[src/rtl/ram_port_arbiter.sv]
// Round-robin arbiter sharing one dual-port RAM between two requesters, with registered RAM ports.
// Define RAM_ARB_CLEAR_EN to build the zero-fill clear engine (CLEAR state, cnt sweep, busy).
module ram_port_arbiter #(
  parameter int ADDR_W = 5,
  parameter int DATA_W = 4
) (
  input  logic              clk,
  input  logic              reset,
  input  logic              req0,
  input  logic              req1,
  input  logic              we0,
  input  logic              we1,
  input  logic [ADDR_W-1:0] addr0,
  input  logic [ADDR_W-1:0] addr1,
  input  logic [DATA_W-1:0] wdata0,
  input  logic [DATA_W-1:0] wdata1,
  output logic              gnt0,
  output logic              gnt1,
  output logic              rvalid0,
  output logic              rvalid1,
  output logic [DATA_W-1:0] rdata,
  input  logic              clear,
  output logic              busy,
  output logic [ADDR_W-1:0] ram_wraddress,
  output logic [ADDR_W-1:0] ram_rdaddress,
  output logic [DATA_W-1:0] ram_data,
  output logic              ram_wren,
  input  logic [DATA_W-1:0] ram_q
);

  // Handshake: a requester holds reqN (with we/addr/wdata stable) until gntN is high;
  // the operation is accepted in that cycle and reqN may drop or change afterwards.
  typedef enum logic {S_IDLE = 1'b0, S_CLEAR = 1'b1} state_t;

  state_t            state;
  logic              last;
  logic              tag_v;
  logic              tag_id;
  logic              can_grant;
  logic              pick1;
  logic              any_gnt;
  logic              win_we;
  logic [ADDR_W-1:0] win_addr;
  logic [DATA_W-1:0] win_wdata;

  // On a tie the requester that did not win last time is chosen.
  assign can_grant = !reset && (state == S_IDLE);
  assign pick1     = req1 && (!req0 || !last);
  assign gnt1      = can_grant && pick1;
  assign gnt0      = can_grant && req0 && !pick1;
  assign any_gnt   = gnt0 || gnt1;
  assign win_we    = pick1 ? we1 : we0;
  assign win_addr  = pick1 ? addr1 : addr0;
  assign win_wdata = pick1 ? wdata1 : wdata0;
  assign rdata     = ram_q;

`ifdef RAM_ARB_CLEAR_EN
  logic [ADDR_W-1:0] cnt;
`else
  logic unused_clear;
  assign unused_clear = clear;
  assign state        = S_IDLE;
  assign busy         = 1'b0;
`endif

  always_ff @(posedge clk or posedge reset) begin
    if (reset) begin
      ram_wren      <= 1'b0;
      ram_wraddress <= '0;
      ram_rdaddress <= '0;
      ram_data      <= '0;
      rvalid0       <= 1'b0;
      rvalid1       <= 1'b0;
      tag_v         <= 1'b0;
      tag_id        <= 1'b0;
      last          <= 1'b1;
`ifdef RAM_ARB_CLEAR_EN
      state         <= S_IDLE;
      cnt           <= '0;
      busy          <= 1'b0;
`endif
    end else begin
      ram_wren <= 1'b0;
      tag_v    <= 1'b0;
      // Second tag stage lines up with the RAM's registered read data.
      rvalid0  <= tag_v && !tag_id;
      rvalid1  <= tag_v && tag_id;
      if (any_gnt) begin
        last <= pick1;
        if (win_we) begin
          ram_wraddress <= win_addr;
          ram_data      <= win_wdata;
          ram_wren      <= 1'b1;
        end else begin
          ram_rdaddress <= win_addr;
          tag_v         <= 1'b1;
          tag_id        <= pick1;
        end
      end
`ifdef RAM_ARB_CLEAR_EN
      case (state)
        S_IDLE: begin
          if (clear) begin
            state <= S_CLEAR;
            busy  <= 1'b1;
          end
        end
        S_CLEAR: begin
          ram_wraddress <= cnt;
          ram_data      <= '0;
          ram_wren      <= 1'b1;
          cnt           <= cnt + 1'b1;
          if (cnt == {ADDR_W{1'b1}}) begin
            state <= S_IDLE;
            busy  <= 1'b0;
          end
        end
      endcase
`endif
    end
  end

endmodule

[config.mk]
export PLATFORM = asap7
export DESIGN_NAME = ram_port_arbiter
export DESIGN_NICKNAME = d
export VERILOG_FILES = /design/src/rtl/ram_port_arbiter.sv
export SDC_FILE = /design/constraint.sdc
export NUM_CORES = 1
export LEC_CHECK = 0
export ABC_AREA = 1
export BUFFER_PORTS_ARGS = -buffer_cell BUFx2_ASAP7_75t_R
export CAP_MARGIN = 20
export CORE_MARGIN = 1
export CORE_UTILIZATION = 34
export CORNER = TC
export CTS_BUF_LIST = BUFx8_ASAP7_75t_R
export CTS_CLUSTER_SIZE = 28
export DETAILED_ROUTE_END_ITERATION = 8
export SLEW_MARGIN = 30
export SYNTH_ARGS = -nofsm -noshare
export SYNTH_HDL_FRONTEND = slang
export SYNTH_SLANG_ARGS = --single-unit
export TNS_END_PERCENT = 20
[constraint.sdc]
# times in ps, capacitances in fF
create_clock -name clk -period 220 [get_ports clk]
set_clock_uncertainty 5 [all_clocks]
set_input_delay 11 -clock clk [delete_from_list [all_inputs] [get_ports clk]]
set_output_delay 11 -clock clk [all_outputs]
set_load 1 [all_outputs]
# Yosys cells after proc, flatten, opt, wreduce, memory -nomap -nowiden

Index checks and enable logic that the tools add are counted.

Register bits: 20
Bits in latches: 0
Bits in writable memories: 0
Bits in read-only memories: 0
Input bits: 29
Output and inout port bits: 24
Logic and storage cells: 32
Memories kept: 0

$add $sub $neg: 0
Multipliers: 0
Div/mod/pow operators: 0
Magnitude comparators: 0
Equal/unequal tests: 0
Shift-type cells: 0
Multiplexer cells: 7
Bitwise operators: 1
Reductions and logical operators: 15

Operator list:

| cell                | count |
|---|---|
| logical AND 1 bit   | 6 |
| logical NOT 1 bit   | 5 |
| 2-to-1 mux 1 bit    | 5 |
| 2-to-1 mux 5 bit    | 1 |
| 2-to-1 mux 4 bit    | 1 |
| AND reduction 2 bit | 2 |
| logical OR 1 bit    | 2 |
| inverter 1 bit      | 1 |

# Depth between registers and ports, before layout

Depth in word-level cells: 7
Mapped depth: 7
Depth with buffers taken out: 6

# Worst setup path after synthesis

Ideal clock, no wire load.

Path kind: register to register
From: register last
To: register ram_data[0]
Library setup time: 23.3 ps
Data arrival time: 216.1 ps
Required time: 191.7 ps
Path slack: -24.4 ps
Cell stages (with the launch flop): 7
Buffers on the path: 1
Clock period less this slack: 244.4 ps
Cell sequence: DFFASRHQNx1 > OAI21x1 > AOI21x1 > BUFx3 > OAI21x1 > NOR2x1 > NOR2x1

Longest elaborated chain between the ends: 7
Elaborated cells between the ends (all ways): 10
Classes of those cells: 2 x mux; 8 x reduce/logical

RTL lines:

| what                                 | RTL line | RTL |
|---|---|---|
| from (decl)                          | 36       | `logic last;` |
| from (signal assigned)               | 89       | `last <= pick1;` |
| logical NOT 1 bit (*)                | 48       | `assign pick1 = req1 && (!req0 \|\| !last);` |
| logical OR 1 bit (*)                 | 48       |  |
| logical AND 1 bit (*)                | 48       |  |
| logical NOT 1 bit                    | 50       | `assign gnt0 = can_grant && req0 && !pick1;` |
| logical AND 1 bit                    | 50       |  |
| logical OR 1 bit                     | 51       | `assign any_gnt = gnt0 \|\| gnt1;` |
| AND reduction 2 bit (no source line) | --       |  |
| to (signal assigned)                 | 92       | `ram_data <= win_wdata;` |
| to (decl)                            | 26       | `output logic [DATA_W-1:0] ram_data,` |

Every way passes the cells marked *; elsewhere a longest branch is shown, timed or not.
A chain may end at the register's enable or synchronous reset.

# Worst setup path after layout

From: register last
To: register ram_wraddress[2]

Longest elaborated chain between the ends: 7
Elaborated cells between the ends (all ways): 10
Classes of those cells: 2 x mux; 8 x reduce/logical

RTL lines:

| what                                 | RTL line | RTL |
|---|---|---|
| logical NOT 1 bit (*)                | 48       |  |
| logical OR 1 bit (*)                 | 48       |  |
| logical AND 1 bit (*)                | 48       |  |
| logical NOT 1 bit                    | 50       |  |
| logical AND 1 bit                    | 50       |  |
| logical OR 1 bit                     | 51       |  |
| AND reduction 2 bit (no source line) | --       |  |
| to (signal assigned)                 | 91       | `ram_wraddress <= win_addr;` |
| to (decl)                            | 24       | `output logic [ADDR_W-1:0] ram_wraddress,` |

Marked as above.

==> metrics.cfg <==
[cts]
cts_tree = done
cts_buffers = 3
clock-sinks = 20
clk_pin_slew_ps = 14
cts_root_buffer = BUFx8
insertion_delay_ps = 44
htree_levels = 1
cts_buffer_depth = 2

[finish]
drive_gt1_frac = 0.314
multi_input_area_um2 = 7.70
post-route-util = 0.495
diodes = 0
postLayoutCellArea_um2 = 24.8
instances_no_fill = 272
nFillCells = 310
area.sequential_um2 = 7.58
final_nets = 251
area_growth_pct = 40.8

[place]
post-place-ws_ps = -16.2
gp_congestion = 0.499
io_buffers = 42
dp.final_hpwl_um = 276
placedCellCount = 259
placed_area_um2 = 23.3

[die]
fp.dieW_um = 9.19
die_h_um = 9.19
rows = 26
boundaryPins = 53
core_um2 = 50.0
start_util = 0.352
die_area_um2 = 84.5

[power]
p_leak_nw = 15.9
power_density_mw_per_mm2 = 13700
ir_drop_mv = 3.43

[grt]
use_m3 = 0.101
grt_overflow = 0
grt_pass1_wl_um = 570
grtUsagem2 = 0.102
grt_use_total = 0.0515
grt_use_m4 = 0.0323
grt_max_degree = 21
first_global_vias = 1337
grt_busiest_layer = M2

[yosys]
avgSynthCellArea_um2 = 0.122
async_flop_share = 1.00
syn_area_um2 = 17.6
ys_ff_latch = 20
syn_inst = 144
synth_cell_type_count = 14
yosysMostFrequentCell = NOR2x1
ys_top_cells_by_area = DFFASRHQNx1 43%, NOR2x1 18%, AOI21x1 11%
ys_warn_count = 1
synthFlopType = DFFASRHQNx1
synth-seq-area-share = 0.431
synth_common_cells = 37 x NOR2x1, 34 x INVx1, 20 x DFFASRHQNx1
synth_top_area_share = 0.431
yosys.area.top_type = DFFASRHQNx1

[timing]
rsz0062_at_grt = yes
hold_violations = 0
period_minus_slack_ps = 230
maxSlewViolCount = 0
max_freq_mhz = 4340
worst_pin_slew_ps = 68.8
min_period_over_period = 1.05
slew_headroom = 0.785
setup_viol = 14
final.hold.worst_slack_ps = 2.15
setup_ws_ps = -10.5

[critical_path]
path_cells = OAI21x1 > BUFx3 > AOI21x1 > OAI21x1 > BUFx3 > NOR2x1 > NOR2x1
crit_type = reg2reg
cp-end-kind = flop
start_kind = flop
worstPathArrival_ps = 252
worstPathMaxFanout = 4
required_ps = 242
cpMaxStageDelayCell = DFFASRHQNx1
slowest_delay_ps = 63

[run_status]
violations = negative setup slack
status = finished, violations left

[drt]
drc = 0
drt-total-wl_um = 334
drt_iter0_drc = 10
vias = 1328
drtPass1Iterations = 2
ant_nets = 0
viasPerCell = 4.88
post_drt_wl_per_cell_um = 1.23

[job]
max_cap_viol_count = 0

[hold_path]
hp-class = in2reg

report_power, final:
group          switching [mW]  total (mW)  internal (mW)
clock                  0.0322      0.0787         0.0465
sequential            0.00711       0.129          0.122
combinational          0.0746       0.132         0.0576
total                   0.114       0.340          0.226
area by class of cell:
type / instances / area share
Tie cell: 21 / 0.0371
Tap cell: 52 / 0.0612
Sequential cell: 20 / 0.306
Multi-Input combinational cell: 78 / 0.311
Inverter: 35 / 0.0635
Timing Repair Buffer: 63 / 0.201
Clock buffer: 3 / 0.0212
path summary, 6_finish.rpt:
check	start	to	cells past startpoint	slack (ps)
setup / recovery	last$_DFFE_PP1P_	ram_wraddress[2]$_DFFE_PP0P_	7	-10
hold / removal	wdata0[3]	ram_data[3]$_DFFE_PP0P_	5	2
setup reg to reg	last$_DFFE_PP1P_	ram_wraddress[2]$_DFFE_PP0P_	7	-10
hold reg to reg	tag_id$_DFFE_PP0P_	rvalid1$_DFF_PP0_	1	49
max in group asynchronous	reset	last$_DFFE_PP1P_	4	145
min in group asynchronous	reset	ram_wraddress[1]$_DFFE_PP0P_	4	22
flip-flops by register name (all words and copies together) (netlist names):
| signal | count |
|---|---|
| ram_rdaddress | 5 |
| ram_wraddress | 5 |
| ram_data | 4 |
| last | 1 |
| ram_wren | 1 |
| rvalid0 | 1 |
| rvalid1 | 1 |
| tag_id | 1 |
| tag_v | 1 |
critical path: cells and delay by family (launching register included):
kind / cells / cell delay, ps
AO/OA/AOI/OAI: 3 / 64
flip-flops: 1 / 63
buffers and inverters: 2 / 54
AND/OR/NAND/NOR: 2 / 25
cells in the final DEF (no fill, tap or decap), drive strengths merged:
cell type / n
AND3: 2
TIEHI: 20
DFFASRHQN: 20
AOI21: 16
OAI21: 12
NAND2: 9
AO21: 1
BUF: 66
NOR2: 37
OAI22: 1
INV: 35
TIELO: 1
metal layers:
layer / part of all wire / wire length [um]
M2: 0.38 / 128
M7: 0 / 0
M6: 0 / 0
M5: 0.036 / 12
M4: 0.12 / 39
M3: 0.46 / 153
logic make-up after synthesis:
family	after synthesis	synth area share
other	2	0.00497
flip-flops	20	0.431
AO/OA/AOI/OAI	30	0.199
AND/OR/NAND/NOR	48	0.239
buffers and inverters	44	0.127
through the flow:
| stage | setup TNS, ps | power [mW] |
|---|---|---|
| global route | -222 | 0.354 |
| CTS | -116 | 0.344 |
| floorplan | -275 | 0.216 |
| finish | -95.8 | 0.340 |
| detailed placement | -176 | 0.259 |
| global placement | -119 | 0.258 |
timing repair:
action                                 4_1_cts  5_1_grt
setup buffers                                4        0
hold buffers                                 6        0
cloned                                       0        0
setup endpoints to repair                   17       19
pin swaps                                    5        2
endpoints found under the hold margin        5        0
resized for setup                            5        2
Note: power is estimated with default switching activity, not from simulation.
